===== config.mk =====
export PLATFORM = ihp-sg13g2
export DESIGN_NAME = mips_cpu_bus_arbiter_flat
export DESIGN_NICKNAME = d
export VERILOG_FILES = /design/src/rtl/mips_cpu_bus_arbiter_pkg.sv /design/src/rtl/mips_cpu_bus_arbiter_if.sv /design/src/rtl/mips_cpu_bus_arbiter_rr_pick.sv /design/src/rtl/mips_cpu_bus_arbiter.sv /design/src/flat_wrapper.sv
export SDC_FILE = /design/constraint.sdc
export NUM_CORES = 1
export LEC_CHECK = 0
export BUFFER_PORTS_ARGS = -buffer_cell sg13g2_buf_4
export CAP_MARGIN = 30
export CORE_MARGIN = 20
export CORE_UTILIZATION = 25
export CTS_BUF_LIST = sg13g2_buf_4 sg13g2_buf_8
export CTS_CLUSTER_DIAMETER = 200
export DETAILED_ROUTE_END_ITERATION = 16
export PLACE_DENSITY = 0.52
export SETUP_SLACK_MARGIN = 0.02
export SLEW_MARGIN = 25
export SYNTH_ARGS = -nofsm -noshare
export SYNTH_HDL_FRONTEND = slang
export SYNTH_SLANG_ARGS = --single-unit

===== constraint.sdc =====
create_clock -name clk -period 8.6 [get_ports clk]
set_clock_uncertainty 0.2 [all_clocks]
set_input_delay 1.29 -clock clk [delete_from_list [all_inputs] [get_ports clk]]
set_output_delay 1.29 -clock clk [all_outputs]
set_load 0.05 [all_outputs]

===== src/rtl/mips_cpu_bus_arbiter_pkg.sv =====
// rtl/mips_cpu_bus_arbiter_pkg.sv - shared types and constants for the CPU bus arbiter
package mips_bus_pkg;

    typedef enum logic [1:0] {
        ARB_IDLE  = 2'd0,
        ARB_INSTR = 2'd1,
        ARB_DATA  = 2'd2
    } arb_state_t;

    typedef enum logic {
        PORT_INSTR = 1'b0,
        PORT_DATA  = 1'b1
    } port_t;

    localparam logic [3:0] BYTEEN_WORD = 4'b1111;

endpackage


===== src/rtl/mips_cpu_bus_arbiter_if.sv =====
// rtl/mips_cpu_bus_arbiter_if.sv - CPU fetch/data ports and Avalon-style bus seen by the arbiter
interface mips_cpu_bus_arbiter_if;

    logic        i_req;
    logic [31:0] i_addr;
    logic        i_done;
    logic [31:0] i_rdata;
    logic        d_req;
    logic        d_write;
    logic [31:0] d_addr;
    logic [31:0] d_wdata;
    logic [3:0]  d_byteenable;
    logic        d_done;
    logic [31:0] d_rdata;
    logic [31:0] address;
    logic        write;
    logic        read;
    logic        waitrequest;
    logic [31:0] writedata;
    logic [3:0]  byteenable;
    logic [31:0] readdata;

    // The arbiter owns the bus strobes and the per-port completion signals.
    modport master (
        input  i_req, i_addr, d_req, d_write, d_addr, d_wdata, d_byteenable,
        input  waitrequest, readdata,
        output i_done, i_rdata, d_done, d_rdata,
        output address, write, read, writedata, byteenable
    );

    modport slave (
        output i_req, i_addr, d_req, d_write, d_addr, d_wdata, d_byteenable,
        output waitrequest, readdata,
        input  i_done, i_rdata, d_done, d_rdata,
        input  address, write, read, writedata, byteenable
    );

endinterface


===== src/rtl/mips_cpu_bus_arbiter_rr_pick.sv =====
// rtl/mips_cpu_bus_arbiter_rr_pick.sv - combinational grant selection between fetch and data ports
module mips_bus_rr_pick
    import mips_bus_pkg::*;
#(
    parameter bit ROUND_ROBIN = 1'b1
) (
    input  logic  i_req,
    input  logic  d_req,
    input  port_t last_grant,
    output logic  grant_valid,
    output port_t grant_port
);

    always_comb begin
        grant_valid = i_req | d_req;
        grant_port  = PORT_DATA;
        if (i_req && !d_req) begin
            grant_port = PORT_INSTR;
        end else if (i_req && d_req && ROUND_ROBIN && (last_grant == PORT_DATA)) begin
            grant_port = PORT_INSTR;
        end
    end

endmodule


===== src/rtl/mips_cpu_bus_arbiter.sv =====
// rtl/mips_cpu_bus_arbiter.sv - shares one Avalon-style word bus between CPU fetch and load/store ports
module mips_cpu_bus_arbiter
    import mips_bus_pkg::*;
#(
    parameter bit ROUND_ROBIN = 1'b1
) (
    input  logic                   clk,
    input  logic                   reset,
    mips_cpu_bus_arbiter_if.master bus
);

    arb_state_t state, state_next;
    port_t      last_grant;
    logic       grant_valid;
    port_t      grant_port;
    logic       latch_instr, latch_data, complete;

    mips_bus_rr_pick #(.ROUND_ROBIN(ROUND_ROBIN)) u_pick (
        .i_req       (bus.i_req),
        .d_req       (bus.d_req),
        .last_grant  (last_grant),
        .grant_valid (grant_valid),
        .grant_port  (grant_port)
    );

    always_ff @(posedge clk or posedge reset) begin
        if (reset) begin
            state <= ARB_IDLE;
        end else begin
            state <= state_next;
        end
    end

    always_comb begin
        state_next = state;
        case (state)
            ARB_IDLE: begin
                if (grant_valid) begin
                    state_next = (grant_port == PORT_INSTR) ? ARB_INSTR : ARB_DATA;
                end
            end
            default: begin
                if (!bus.waitrequest) begin
                    state_next = ARB_IDLE;
                end
            end
        endcase
    end

    always_comb begin
        latch_instr = (state == ARB_IDLE) && grant_valid && (grant_port == PORT_INSTR);
        latch_data  = (state == ARB_IDLE) && grant_valid && (grant_port == PORT_DATA);
        complete    = (state != ARB_IDLE) && !bus.waitrequest;
    end

    // Bus fields are registered at grant so late requester changes cannot reach the slave.
    always_ff @(posedge clk or posedge reset) begin
        if (reset) begin
            last_grant     <= PORT_DATA;
            bus.address    <= '0;
            bus.write      <= 1'b0;
            bus.read       <= 1'b0;
            bus.writedata  <= '0;
            bus.byteenable <= '0;
            bus.i_rdata    <= '0;
            bus.d_rdata    <= '0;
            bus.i_done     <= 1'b0;
            bus.d_done     <= 1'b0;
        end else begin
            bus.i_done <= 1'b0;
            bus.d_done <= 1'b0;
            if (latch_instr) begin
                last_grant     <= PORT_INSTR;
                bus.address    <= bus.i_addr;
                bus.write      <= 1'b0;
                bus.read       <= 1'b1;
                bus.writedata  <= '0;
                bus.byteenable <= BYTEEN_WORD;
            end else if (latch_data) begin
                last_grant     <= PORT_DATA;
                bus.address    <= bus.d_addr;
                bus.write      <= bus.d_write;
                bus.read       <= !bus.d_write;
                bus.writedata  <= bus.d_wdata;
                bus.byteenable <= bus.d_byteenable;
            end else if (complete) begin
                bus.read  <= 1'b0;
                bus.write <= 1'b0;
                if (state == ARB_INSTR) begin
                    bus.i_rdata <= bus.readdata;
                    bus.i_done  <= 1'b1;
                end else begin
                    if (!bus.write) begin
                        bus.d_rdata <= bus.readdata;
                    end
                    bus.d_done <= 1'b1;
                end
            end
        end
    end

endmodule


===== src/flat_wrapper.sv =====
// flat-port wrapper written by rule: the top's interface ports become plain ports
module mips_cpu_bus_arbiter_flat import mips_bus_pkg::*;
#(
    parameter bit ROUND_ROBIN = 1'b1
)
  (clk, reset, bus_i_req, bus_i_addr, bus_d_req, bus_d_write, bus_d_addr, bus_d_wdata, bus_d_byteenable, bus_waitrequest, bus_readdata, bus_i_done, bus_i_rdata, bus_d_done, bus_d_rdata, bus_address, bus_write, bus_read, bus_writedata, bus_byteenable);
  mips_cpu_bus_arbiter_if bus_i ();
  input  logic clk;
  input  logic reset;
  input wire logic [$bits(bus_i.i_req)-1:0] bus_i_req;
  input wire logic [$bits(bus_i.i_addr)-1:0] bus_i_addr;
  input wire logic [$bits(bus_i.d_req)-1:0] bus_d_req;
  input wire logic [$bits(bus_i.d_write)-1:0] bus_d_write;
  input wire logic [$bits(bus_i.d_addr)-1:0] bus_d_addr;
  input wire logic [$bits(bus_i.d_wdata)-1:0] bus_d_wdata;
  input wire logic [$bits(bus_i.d_byteenable)-1:0] bus_d_byteenable;
  input wire logic [$bits(bus_i.waitrequest)-1:0] bus_waitrequest;
  input wire logic [$bits(bus_i.readdata)-1:0] bus_readdata;
  output wire logic [$bits(bus_i.i_done)-1:0] bus_i_done;
  output wire logic [$bits(bus_i.i_rdata)-1:0] bus_i_rdata;
  output wire logic [$bits(bus_i.d_done)-1:0] bus_d_done;
  output wire logic [$bits(bus_i.d_rdata)-1:0] bus_d_rdata;
  output wire logic [$bits(bus_i.address)-1:0] bus_address;
  output wire logic [$bits(bus_i.write)-1:0] bus_write;
  output wire logic [$bits(bus_i.read)-1:0] bus_read;
  output wire logic [$bits(bus_i.writedata)-1:0] bus_writedata;
  output wire logic [$bits(bus_i.byteenable)-1:0] bus_byteenable;
  assign bus_i.i_req = bus_i_req;
  assign bus_i.i_addr = bus_i_addr;
  assign bus_i.d_req = bus_d_req;
  assign bus_i.d_write = bus_d_write;
  assign bus_i.d_addr = bus_d_addr;
  assign bus_i.d_wdata = bus_d_wdata;
  assign bus_i.d_byteenable = bus_d_byteenable;
  assign bus_i.waitrequest = bus_waitrequest;
  assign bus_i.readdata = bus_readdata;
  assign bus_i_done = bus_i.i_done;
  assign bus_i_rdata = bus_i.i_rdata;
  assign bus_d_done = bus_i.d_done;
  assign bus_d_rdata = bus_i.d_rdata;
  assign bus_address = bus_i.address;
  assign bus_write = bus_i.write;
  assign bus_read = bus_i.read;
  assign bus_writedata = bus_i.writedata;
  assign bus_byteenable = bus_i.byteenable;
  mips_cpu_bus_arbiter #(.ROUND_ROBIN(ROUND_ROBIN)) u_core (.clk(clk), .reset(reset), .bus(bus_i));
endmodule

===== ihp-sg13g2_excerpts/config.mk =====
# Excerpt of ihp-sg13g2/config.mk
# The design's config.mk overrides what is set with ?=.
export DONT_USE_CELLS += \
sg13g2_lgcp_1 \
sg13g2_sighold \
sg13g2_slgcp_1 \
sg13g2_dfrbp_2
export MIN_ROUTING_LAYER    ?= Metal2
export MAX_ROUTING_LAYER    ?= Metal5

===== ihp-sg13g2_excerpts/tech.lef =====
# Excerpt of ihp-sg13g2/lef/sg13g2_tech.lef
LAYER Metal1
  TYPE ROUTING ;
  DIRECTION HORIZONTAL ;
  PITCH 0.42 ;
  WIDTH 0.16 ;
END Metal1
LAYER Metal2
  TYPE ROUTING ;
  DIRECTION VERTICAL ;
  PITCH 0.48 ;
  WIDTH 0.20 ;
END Metal2
LAYER Metal3
  TYPE ROUTING ;
  DIRECTION HORIZONTAL ;
  PITCH 0.42 ;
  WIDTH 0.20 ;
END Metal3
LAYER Metal4
  TYPE ROUTING ;
  DIRECTION VERTICAL ;
  PITCH 0.48 ;
  WIDTH 0.20 ;
END Metal4
LAYER Metal5
  TYPE ROUTING ;
  DIRECTION HORIZONTAL ;
  PITCH 0.42 ;
  WIDTH 0.20 ;
END Metal5
# Excerpt of ihp-sg13g2/lef/sg13g2_stdcell.lef
SITE CoreSite
  CLASS CORE ;
  SIZE 0.48 BY 3.78 ;
END CoreSite

===== ihp-sg13g2_excerpts/setRC.tcl =====
# Excerpt of ihp-sg13g2/setRC.tcl
# Resistance in kohm and capacitance in pF, per um of wire. Final timing uses extracted values instead.
set_layer_rc -layer Metal2 -resistance 2.53519E-03 -capacitance 1.69121E-04
set_layer_rc -layer Metal3 -resistance 1.54329E-03 -capacitance 1.82832E-04
set_layer_rc -layer Metal4 -resistance 6.31424E-04 -capacitance 1.66454E-04
set_layer_rc -layer Metal5 -resistance 6.84051E-04 -capacitance 8.57431E-05
set_wire_rc -signal -resistance 2.07259E-03 -capacitance 1.73072E-04
set_wire_rc -clock -resistance 2.48603E-03 -capacitance 1.44812E-04

===== ihp-sg13g2_excerpts/cells.lib =====
/* Parts of the Liberty data used for synthesis and timing (excerpt, values as in the source). It
   holds, for a selection of cell families, the type with the most instances after synthesis of the
   first run. It also covers part of the worst setup path after synthesis of the first run. Delay
   tables are given for some arcs of that path, cut to the rows and columns near its slews and
   loads. Of an arc's conditions, only those that set its delay on the path are kept. The other
   tables are samples, cut to their first index points. Other cells, attributes and tables are
   omitted. */
/* ihp-sg13g2/lib/sg13g2_stdcell_typ_1p20V_25C.lib */
library (sg13g2_stdcell_typ_1p20V_25C) {
  delay_model : table_lookup;
  capacitive_load_unit (1,pf);
  leakage_power_unit : "1pW";
  time_unit : "1ns";
  voltage_unit : "1V";
  nom_temperature : 25;
  nom_voltage : 1.2;
  operating_conditions (sg13g2_stdcell_typ_1p20V_25C) {
    process : 1;
    temperature : 25;
    voltage : 1.2;
  }
  power_lut_template (POWER_7x7ds1) {
    variable_1 : input_transition_time;
    variable_2 : total_output_net_capacitance;
  }
  lu_table_template (TIMING_DELAY_7x7ds1) {
    variable_1 : input_net_transition;
    variable_2 : total_output_net_capacitance;
  }
  power_lut_template (passive_POWER_7x1ds1) {
    variable_1 : input_transition_time;
  }
  cell (sg13g2_a22oi_1) {
    area : 10.8486;
    cell_leakage_power : 138.865;
    pin (Y) {
      direction : "output";
      function : "!((A1*A2)+(B1*B2))";
    }
    pin (A1) {
      direction : "input";
      capacitance : 0.00310361;
    }
    pin (A2) {
      direction : "input";
      capacitance : 0.00309569;
    }
    pin (B1) {
      direction : "input";
      capacitance : 0.00303787;
    }
    pin (B2) {
      direction : "input";
      capacitance : 0.00301539;
    }
  }
  cell (sg13g2_buf_8) {
    area : 23.5872;
    pin (X) {
      direction : "output";
      function : "A";
      timing () {
        related_pin : "A";
        timing_sense : positive_unate;
        timing_type : combinational;
        cell_rise (TIMING_DELAY_7x7ds1) {
          index_1 ("0.174, 0.3294");
          index_2 ("0.001, 0.1872");
          values ( \
            "0.118276, 0.194256", \
            "0.153844, 0.234287" \
          );
        }
      }
    }
    pin (A) {
      direction : "input";
      capacitance : 0.00856578;
    }
  }
  cell (sg13g2_dfrbpq_1) {
    area : 48.9888;
    cell_leakage_power : 510.516;
    pin (Q) {
      direction : "output";
      function : "IQ";
    }
    pin (CLK) {
      direction : "input";
      capacitance : 0.00276968;
      internal_power () {
        rise_power (passive_POWER_7x1ds1) {
          index_1 ("0.0186, 0.0966");
          values ( \
            "0.0110468, 0.0106605" \
          );
        }
      }
    }
    pin (D) {
      direction : "input";
      capacitance : 0.00141962;
    }
    pin (RESET_B) {
      direction : "input";
      capacitance : 0.00508666;
    }
    ff (IQ,IQN) {
      clear : "RESET_B'";
      clocked_on : "CLK";
      next_state : "D";
    }
  }
  cell (sg13g2_inv_1) {
    area : 5.4432;
    cell_leakage_power : 63.0032;
    pin (Y) {
      direction : "output";
      function : "!(A)";
    }
    pin (A) {
      direction : "input";
      capacitance : 0.00286745;
    }
  }
  cell (sg13g2_mux2_1) {
    area : 18.144;
    cell_leakage_power : 246.339;
    pin (X) {
      direction : "output";
      function : "(!S*A0)+(S*A1)";
      timing () {
        related_pin : "S";
        timing_sense : negative_unate;
        timing_type : combinational;
        when : "(A0 * !A1)";
        cell_fall (TIMING_DELAY_7x7ds1) {
          index_1 ("0.0186, 0.0966");
          index_2 ("0.001, 0.0234, 0.039");
          values ( \
            "0.138607, 0.204684, 0.240811", \
            "0.171992, 0.237997, 0.274246" \
          );
        }
      }
      internal_power () {
        related_pin : "S";
        rise_power (POWER_7x7ds1) {
          index_1 ("0.0186, 0.0966, 0.174");
          index_2 ("0.001, 0.0234, 0.039");
          values ( \
            "0.00907677, 0.00945737, 0.00948487", \
            "0.00898543, 0.00934673, 0.00940513", \
            "0.00895423, 0.00924473, 0.00930633" \
          );
        }
      }
    }
    pin (A0) {
      direction : "input";
      capacitance : 0.00278055;
    }
    pin (A1) {
      direction : "input";
      capacitance : 0.00288461;
    }
    pin (S) {
      direction : "input";
      capacitance : 0.00505031;
    }
  }
  cell (sg13g2_nor3_2) {
    area : 16.3296;
    pin (Y) {
      direction : "output";
      function : "!(A+B+C)";
      timing () {
        related_pin : "C";
        timing_sense : negative_unate;
        timing_type : combinational;
        cell_rise (TIMING_DELAY_7x7ds1) {
          index_1 ("0.0186, 0.0966, 0.174");
          index_2 ("0.001, 0.0468");
          values ( \
            "0.0462979, 0.253526", \
            "0.0695274, 0.282839", \
            "0.0837911, 0.313448" \
          );
        }
      }
    }
    pin (A) {
      direction : "input";
      capacitance : 0.00575969;
    }
    pin (B) {
      direction : "input";
      capacitance : 0.0057518;
    }
    pin (C) {
      direction : "input";
      capacitance : 0.00557185;
    }
  }
}

## After elaboration in Yosys (flattened, before gate mapping)

Cells that the tools add are included.

| storage, ports and cells | value |
|---|---|
| input port bits | 138 |
| bits in registers | 139 |
| output and inout bits | 136 |

| cells by class | value |
|---|---|
| bitwise operators | 6 |
| muxes and demuxes | 27 |
| reduce and logical (&&, ||, !) cells | 17 |
| equality and inequality tests | 3 |

Operators with widths:

| operator | number |
|---|---|
| 32-bit two-way mux | 4 |
| 1-bit two-way mux | 17 |
| 2-bit two-way mux | 4 |
| 4-bit two-way mux | 2 |
| 1-bit logical AND | 7 |
| 1-bit inverter | 5 |
| 5-bit AND reduction | 1 |
| 2-bit by 1-bit inequality test with 1-bit output, second input constant | 2 |
| 4-bit AND reduction | 1 |
| 2-bit nonzero test | 2 |
| 1-bit zero test | 3 |
| 3-bit nonzero test | 1 |
| 2-bit by 1-bit == test with 1-bit output, second input constant | 1 |
| 2-bit zero test | 1 |
| 2-bit AND reduction | 1 |
| 1-bit bitwise OR | 1 |

## Logic depth before layout (Yosys ltp)

Gate-level depths: netlist of the first run.

| depth | value |
|---|---|
| depth after elaboration | 8 |
| gate-level depth with buffers | 6 |

## By module

A second synthesis of the first run with hierarchy kept.

| unflattened totals | value |
|---|---|
| cells, all modules | 390 |
| area total of the unflattened synthesis | 10871.9 um^2 |

By module, submodules not included:

| module | area an instance (um^2) | instances | cells an instance | sequential area each (um^2) |
|---|---|---|---|---|
| mips_cpu_bus_arbiter | 10846.5 | 1 | 387 | 6809.4 |
| mips_bus_rr_pick | 25.4 | 1 | 3 | 0.0 |

## Worst setup path before layout of the first run

No wires, ideal clock.

| timing | value |
|---|---|
| path kind | input port to flip-flop |
| from | in bus_waitrequest |
| to | reg u_core.bus.i_rdata[0] (netlist name) |
| slack | 6.445 ns |
| data arrival time | 1.831 ns |
| required time | 8.277 ns |
| stages on the path | 3 |
| path buffers | 1 |
| path through | nor3_2 -> buf_8 -> mux2_1 |

| between the ends | value |
|---|---|
| cells in the longest elaborated chain, start to end | 3 |

RTL lines:

| element | RTL line | RTL |
|---|---|---|
| start: declaration | flat_wrapper.sv:17 | `input wire logic [$bits(bus_i.waitrequest)-1:0] bus_waitrequest;` |
| 1-bit zero test | n/a |  |
| 1-bit logical AND | mips_cpu_bus_arbiter.sv:53 | `complete = (state != ARB_IDLE) && !bus.waitrequest;` |
| 4-bit AND reduction (no source line) | n/a |  |

Every way passes these cells.
A chain may end at the register's enable or synchronous reset.

## Worst setup path after layout of the first run

| timing | value |
|---|---|
| from | in bus_i_req |
| to | reg u_core.bus.address[28] (netlist name) |

| between the ends | value |
|---|---|
| cells in the longest elaborated chain, start to end | 7 |
| elaborated cells between the ends (all ways) | 12 |

RTL lines:

| element | RTL line | RTL |
|---|---|---|
| start: declaration | flat_wrapper.sv:10 | `input wire logic [$bits(bus_i.i_req)-1:0] bus_i_req;` |
| 1-bit logical AND (2 in series) | mips_cpu_bus_arbiter_rr_pick.sv:19 | `end else if (i_req && d_req && ROUND_ROBIN && (last_grant == PORT_DATA)) begin` |
| 1-bit two-way mux | mips_cpu_bus_arbiter_rr_pick.sv:19 |  |
| 1-bit two-way mux | mips_cpu_bus_arbiter_rr_pick.sv:17 | `if (i_req && !d_req) begin` |
| 1-bit inverter | n/a |  |
| 1-bit logical AND | mips_cpu_bus_arbiter.sv:51 | `latch_instr = (state == ARB_IDLE) && grant_valid && (grant_port == PORT_INSTR);` |
| 32-bit two-way mux or 2-bit nonzero test (tied branches) | n/a |  |

Several ways; a longest one is shown, not always the timed one.

## Use of the excerpt's cells after synthesis of the first run

Cells by type:

| library cell | number | area (um^2) |
|---|---|---|
| dfrbpq_1 | 139 | 6809.4 |
| mux2_1 | 65 | 1179.4 |
| inv_1 | 52 | 283.0 |
| a22oi_1 | 43 | 466.5 |
| buf_8 | 16 | 377.4 |
| nor3_2 | 1 | 16.3 |
| types not in the excerpt (20) | 148 | 1435.2 |
| total | 464 | 10567.3 |

## Cell delays on the worst setup path before layout of the first run

No wires, ideal clock.

| start of the path | value |
|---|---|
| path kind | input port to flip-flop |
| input arrival | 1.2900 ns |

Arcs:

| library cell | timing arc | transitions | input transition (ns) | output load (pF) | arc delay (ns) |
|---|---|---|---|---|---|
| nor3_2 | C to Y | fall to rise | 0.0000 | 0.0414 | 0.2224 |
| buf_8 | A to X | rise to rise | 0.2895 | 0.0510 | 0.1660 |
| mux2_1 | S to X | rise to fall | 0.0495 | 0.0014 | 0.1531 |

| at the end point | value |
|---|---|
| data arrival time | 1.8314 ns |
| required time | 8.2766 ns |
| slack | 6.4452 ns |

==> metrics.cfg, run 1 <==
[worst_hold_path]
holdPathStages=2
hold_start=u_core.bus.address[12]
min_path_type=flop to flop
min_to=u_core.bus.address[12]

[critical_path]
reg2reg_from=u_core.state[1]
critical_path.most_common_cell=buf_1
reg2regPathDepth=9
cp_top_family=buffers and inverters
criticalPathCategory=input port to flop
cp.required_ps=8570
end_kind=flop
cp_slowest_cell=buf_1
crit_buf_inv=6
cp.arrival_ps=2800
critPathLaunchType=input port
slowest_delay_ps=260
critPathMaxFanout=8
ff2ff_setup_slack_ps=6450
timing.rr.end=u_core.bus.address[28]
crit_chain=buf_4 -> nand2b_1 -> and3_2 -> buf_1 -> buf_1 -> buf_1 -> buf_1 -> buf_1 -> a21oi_1 -> o21ai_1

[cts]
cts_root_buf=buf_8
clk_path_buf_depth=3
cts.sinks=139
cts.htree.levels=5
clock_latency_ps=300
clkTransAtPathRegs_ps=30
cts_setup_buffers=0
cts_made_buffers=49
hold_buffers=0
cts_resized=0
cts_tree=done

[global_route]
grt_usage_pct=6.37
first_global_vias=5216
grt_first_pass_wirelength_mm=41.9
grt_antenna_before_repair=0
grt_max_degree=17
overflow=0

[route]
via_per_inst=5.46
vias=4503
postRouteAntennaNets=0
topRoutingLayerUsed=Metal4
wl_per_cell_um=35.0
first_pass_iters=4
routed-wl-metal4_um=105
routedLengthmetal2_mm=14.8
wl_mm=28.9
drtIter0Drc=131
drc=0
metal3WireLength_mm=14.0

[yosys]
yosys-top-cells-area=dfrbpq_1 64%, mux2_1 11%, a22oi_1 4.4%
ys_seq_area_share_pct=64.4
yosysUniqueCellTypes=26
synth_top_cell_area_share_pct=64.4
synth_top_area_cell=dfrbpq_1
synthesis.nets=602
synth_warnings=1
ys_ff_latch=139
syn_area_um2=10600
avgSynthCellArea_um2=22.8
syn_inst=464

[cells_and_area]
antenna_cells=0
drive_gt1_share_pct=42.2
fillCellCount=2578
area_growth_syn_to_layout_pct=47.5
design_area_um2=15600
multi_input_area_um2=2890
regArea_um2=6810
final_nets=954

[timing]
finalHoldViolations=0
setup-violations-final=0
finalSetupTns_ps=0
worst_pin_slew_ps=408
rsz0062_at_grt=no
fin_hold_ws_ps=83.2
finalCritPeriodShare_pct=32.9
post-route-min-period_ps=2830
fanout_violations=1
final_max_slew_viol_count=0
slew_headroom_pct=83.7
max_freq_mhz=354

[run_status]
run_status=complete, but fails checks
violations=fanout limit

[placement]
dp_hpwl_mm=23.7
place_area_um2=14400
gp_congestion=0.603
port_buffers=273

[power_and_ir_drop]
peakVddDrop_v=0.00246
p_leak_nw=1730
p_per_area_nw_per_um2=213

[floorplan]
num_rows=53
dieArea_um2=60300
nWellTaps=0
initial_utilization_pct=25.7
design.core.area_um2=41200
io_pins=274
die-height_um=246
die_w_um=246

[run]
drv_cap=0

-- tightest hold or removal path: cells and delay by family (launching register included) --
family             cells  cell delay (ps)
and+or+nand+nor        1               40
AOI/OAI and AO/OA      1               40
DFF                    1              180
-- kinds of logic (layout without fill, tap and decap cells) --
kind of cell | after synthesis | in the layout | synth area share, %
flip-flops | 139 | 139 | 64.4
AO/OA/AOI/OAI | 106 | 106 | 10.9
buffers and inverters | 83 | 444 | 8.24
AND/OR/NAND/NOR | 71 | 71 | 5.27
multiplexers | 65 | 65 | 11.2
-- power by group --
part           internal [mW]  switching, mW  total, mW
Sequential              1.29          0.108       1.40
Clock                  0.420          0.217      0.638
Combinational          0.492          0.790       1.28
-- routing by layer --
metal | vias up | global-route usage, %
Metal5 | - | 0
Metal4 | 0 | 0
Metal2 | 2089 | 14.7
Metal1 | 2396 | -
Metal3 | 18 | 11.1
-- final cells by class --
class                      instances  share of cell area [%]
clock inverter                    11                   0.384
clock buffer                      49                    7.41
multi-input combinational        242                    18.5
timing repair buffer             331                    28.1
sequential                       139                    43.7
inverter                          53                    1.86
-- stage by stage --
| step | util (%) | std cells | worst slack [ps] | total power, mW |
|---|---|---|---|---|
| after floorplan | - | 464 | 4530 | 2.23 |
| after global placement | 34.9 | 765 | 5480 | 2.71 |
| after detailed placement | 34.9 | 765 | 5450 | 2.71 |
| after CTS | 37.9 | 825 | 5770 | 3.35 |
| after global routing | 37.9 | 825 | 5650 | 3.47 |
| final | 37.9 | 825 | 5770 | 3.32 |
-- cell usage in the layout, fill, tap and decap left out, drive strengths merged --
cell type | synthesis | routed
dfrbpq | 139 | 139
mux2 | 65 | 65
and2 | 2 | 2
nand2 | 35 | 35
nor2b | 1 | 1
nand2b | 1 | 1
a21o | 1 | 1
buf | 30 | 380
inv | 53 | 64
a21oi | 35 | 35
a22oi | 43 | 43
o21ai | 27 | 27
nor2 | 27 | 27
or2 | 1 | 1
nand3 | 1 | 1
nor3 | 1 | 1
and3 | 2 | 2
-- cell usage after synthesis (all sizes together) --
library cell and instances:
and2 2, mux2 65, a21o 1, and3 2, nor3 1, inv 53
nand3 1, a21oi 35, or2 1, nand2b 1, nor2 27, buf 30
nor2b 1, a22oi 43, dfrbpq 139, o21ai 27, nand2 35
-- worst max-delay path by stage --
stage / from / to / slack (ps) / cells after the start
after floorplan: reset / u_core.bus.address[0] / 4530 / 1
after global routing: bus_i_req / u_core.bus.address[29] / 5650 / 10
after global placement: bus_i_req / u_core.bus.address[28] / 5480 / 10
final: bus_i_req / u_core.bus.address[28] / 5770 / 10
after CTS: bus_i_req / u_core.bus.address[28] / 5770 / 10
after detailed placement: bus_i_req / u_core.bus.address[28] / 5450 / 10
-- flip-flops by register name, indices dropped and copies added, names as in the netlist --
name and flops:
u_core.bus.i_done 1, u_core.bus.address 32, u_core.bus.i_rdata 32, u_core.bus.d_rdata 32, u_core.bus.d_done 1, u_core.bus.writedata 32
u_core.bus.read 1, u_core.state 2, u_core.last_grant 1, u_core.bus.byteenable 4, u_core.bus.write 1
No activity file was read; power rests on OpenSTA's default activity.
==> inputs of run 2 (changes only) <==
- PLACE_DENSITY: 0.52 -> 0.54
- clock period: 8.6 -> 2.3 ns (I/O delays scaled with it)
==> metrics.cfg, run 2 (synthesized netlist as in run 1, its figures left out) <==
[route]
drtIter0Drc=108
drc=0
postRouteAntennaNets=0
wl_mm=29.3
wl_per_cell_um=34.0
via_per_inst=5.41
first_pass_iters=4
vias=4666

[critical_path]
cp.required_ps=2270
critPathMaxFanout=8
cp.arrival_ps=1590
end_kind=flop
cp_slowest_cell=dlygate4sd3_1
criticalPathCategory=input port to flop
slowest_delay_ps=370
crit_chain=dlygate4sd3_1 -> buf_4 -> nor2b_2 -> and2_1 -> buf_1 -> mux2_1
reg2regPathDepth=6
critPathLaunchType=input port

[cells_and_area]
final_util_pct=39.2
antenna_cells=0
mostFrequentLayoutCell=buf_4
mostFrequentLayoutCells=273 x buf_4, 139 x dfrbpq_1, 67 x buf_1
drive_gt1_share_pct=40.9
area_growth_syn_to_layout_pct=52.5
final_nets=992
final_cells=863
fillCellCount=2512
design_area_um2=16100

[floorplan]
num_rows=53
initial_utilization_pct=25.7
die-height_um=246
design.core.area_um2=41200
die_w_um=246
nWellTaps=0
io_pins=274
dieArea_um2=60300

[timing]
worst_pin_slew_ps=382
finalCritPeriodShare_pct=70.2
final_max_slew_viol_count=0
fanout_violations=1
post-route-min-period_ps=1610
fin_hold_ws_ps=24.7
finalSetupTns_ps=0
finalHoldViolations=0
rsz0062_at_grt=no
slew_headroom_pct=84.8
setup-violations-final=0
max_freq_mhz=620

[global_route]
first_global_vias=5309
overflow=0
grt_max_degree=17
grt_antenna_before_repair=0
grt_usage_pct=6.41
grt_first_pass_wirelength_mm=42.3

[cts]
clkTransAtPathRegs_ps=30
cts_root_buf=buf_8
cts_setup_buffers=0
clock_latency_ps=300
cts.htree.levels=5
cts_made_buffers=49
cts.sinks=139
cts_resized=0
cts_tree=done
clk_path_buf_depth=3

[worst_hold_path]
min_path_type=input port to flop
holdPathStages=3

[placement]
placed_cells=778
port_buffers=273
dp_hpwl_mm=23.3
gp_congestion=0.614
place_area_um2=14500

[power_and_ir_drop]
peakVddDrop_v=0.0107
p_per_area_nw_per_um2=773
p_leak_nw=1710

[run_status]
violations=fanout limit
run_status=complete, but fails checks

[run]
drv_cap=0

run 2: cell types whose count changed in the layout (fill, tap and decap cells not counted), sizes merged:
cell         previous run  this run
dlygate4sd3             0        25
buf                   380       393
run 2: cell type report:
class	count	area [um^2]	share of cell area [%]
clock buffer	49	1160	7.17
clock inverter	11	59.9	0.372
inverter	53	292	1.81
multi-input combinational	242	2890	17.9
sequential	139	6810	42.3
timing repair buffer	369	4910	30.5
run 2: what timing repair did:
| action | in CTS | in global routing |
|---|---|---|
| hold endpoints to repair | 16 | 9 |
| endpoints found under the setup margin | 0 | 0 |
| hold buffers | 16 | 9 |
run 2: worst paths after layout:
check | to | slack [ps] | from
max in group asynchronous | u_core.bus.writedata[21] | 1120 | reset
max | u_core.bus.d_rdata[18] | 690 | bus_waitrequest
min in group asynchronous | u_core.bus.address[19] | 170 | reset
max reg2reg | u_core.bus.address[22] | 800 | u_core.state[1]
min | u_core.bus.writedata[13] | 20 | bus_d_wdata[13]
min reg2reg | u_core.bus.address[26] | 90 | u_core.bus.address[26]
run 2: per-stage QoR:
stage | power, mW | worst slack, ps
after detailed placement | 10.1 | 634
after global placement | 10.1 | 665
after global routing | 13.0 | 614
after floorplan | 8.34 | 335
final | 12.5 | 686
after CTS | 12.6 | 647
run 2: power breakdown:
part | switching [mW] | internal (mW) | total, mW
logic | 2.98 | 1.88 | 4.86
registers | 0.404 | 4.82 | 5.22
clock network | 0.800 | 1.57 | 2.37
run 2: critical path, delay by kind of cell:
| family | cells | cell delay, ps |
|---|---|---|
| buffers and inverters | 3 | 740 |
| multiplexers | 1 | 210 |
| AND/OR/NAND/NOR | 2 | 300 |
run 2: routing by layer:
layer | vias up | GRT usage (%) | wire (um)
Metal3 | 35 | 12.3 | 15600
Metal1 | 2480 | - | -
Metal5 | - | 0 | 13
Metal4 | 6 | 0 | 162
Metal2 | 2145 | 13.3 | 13500
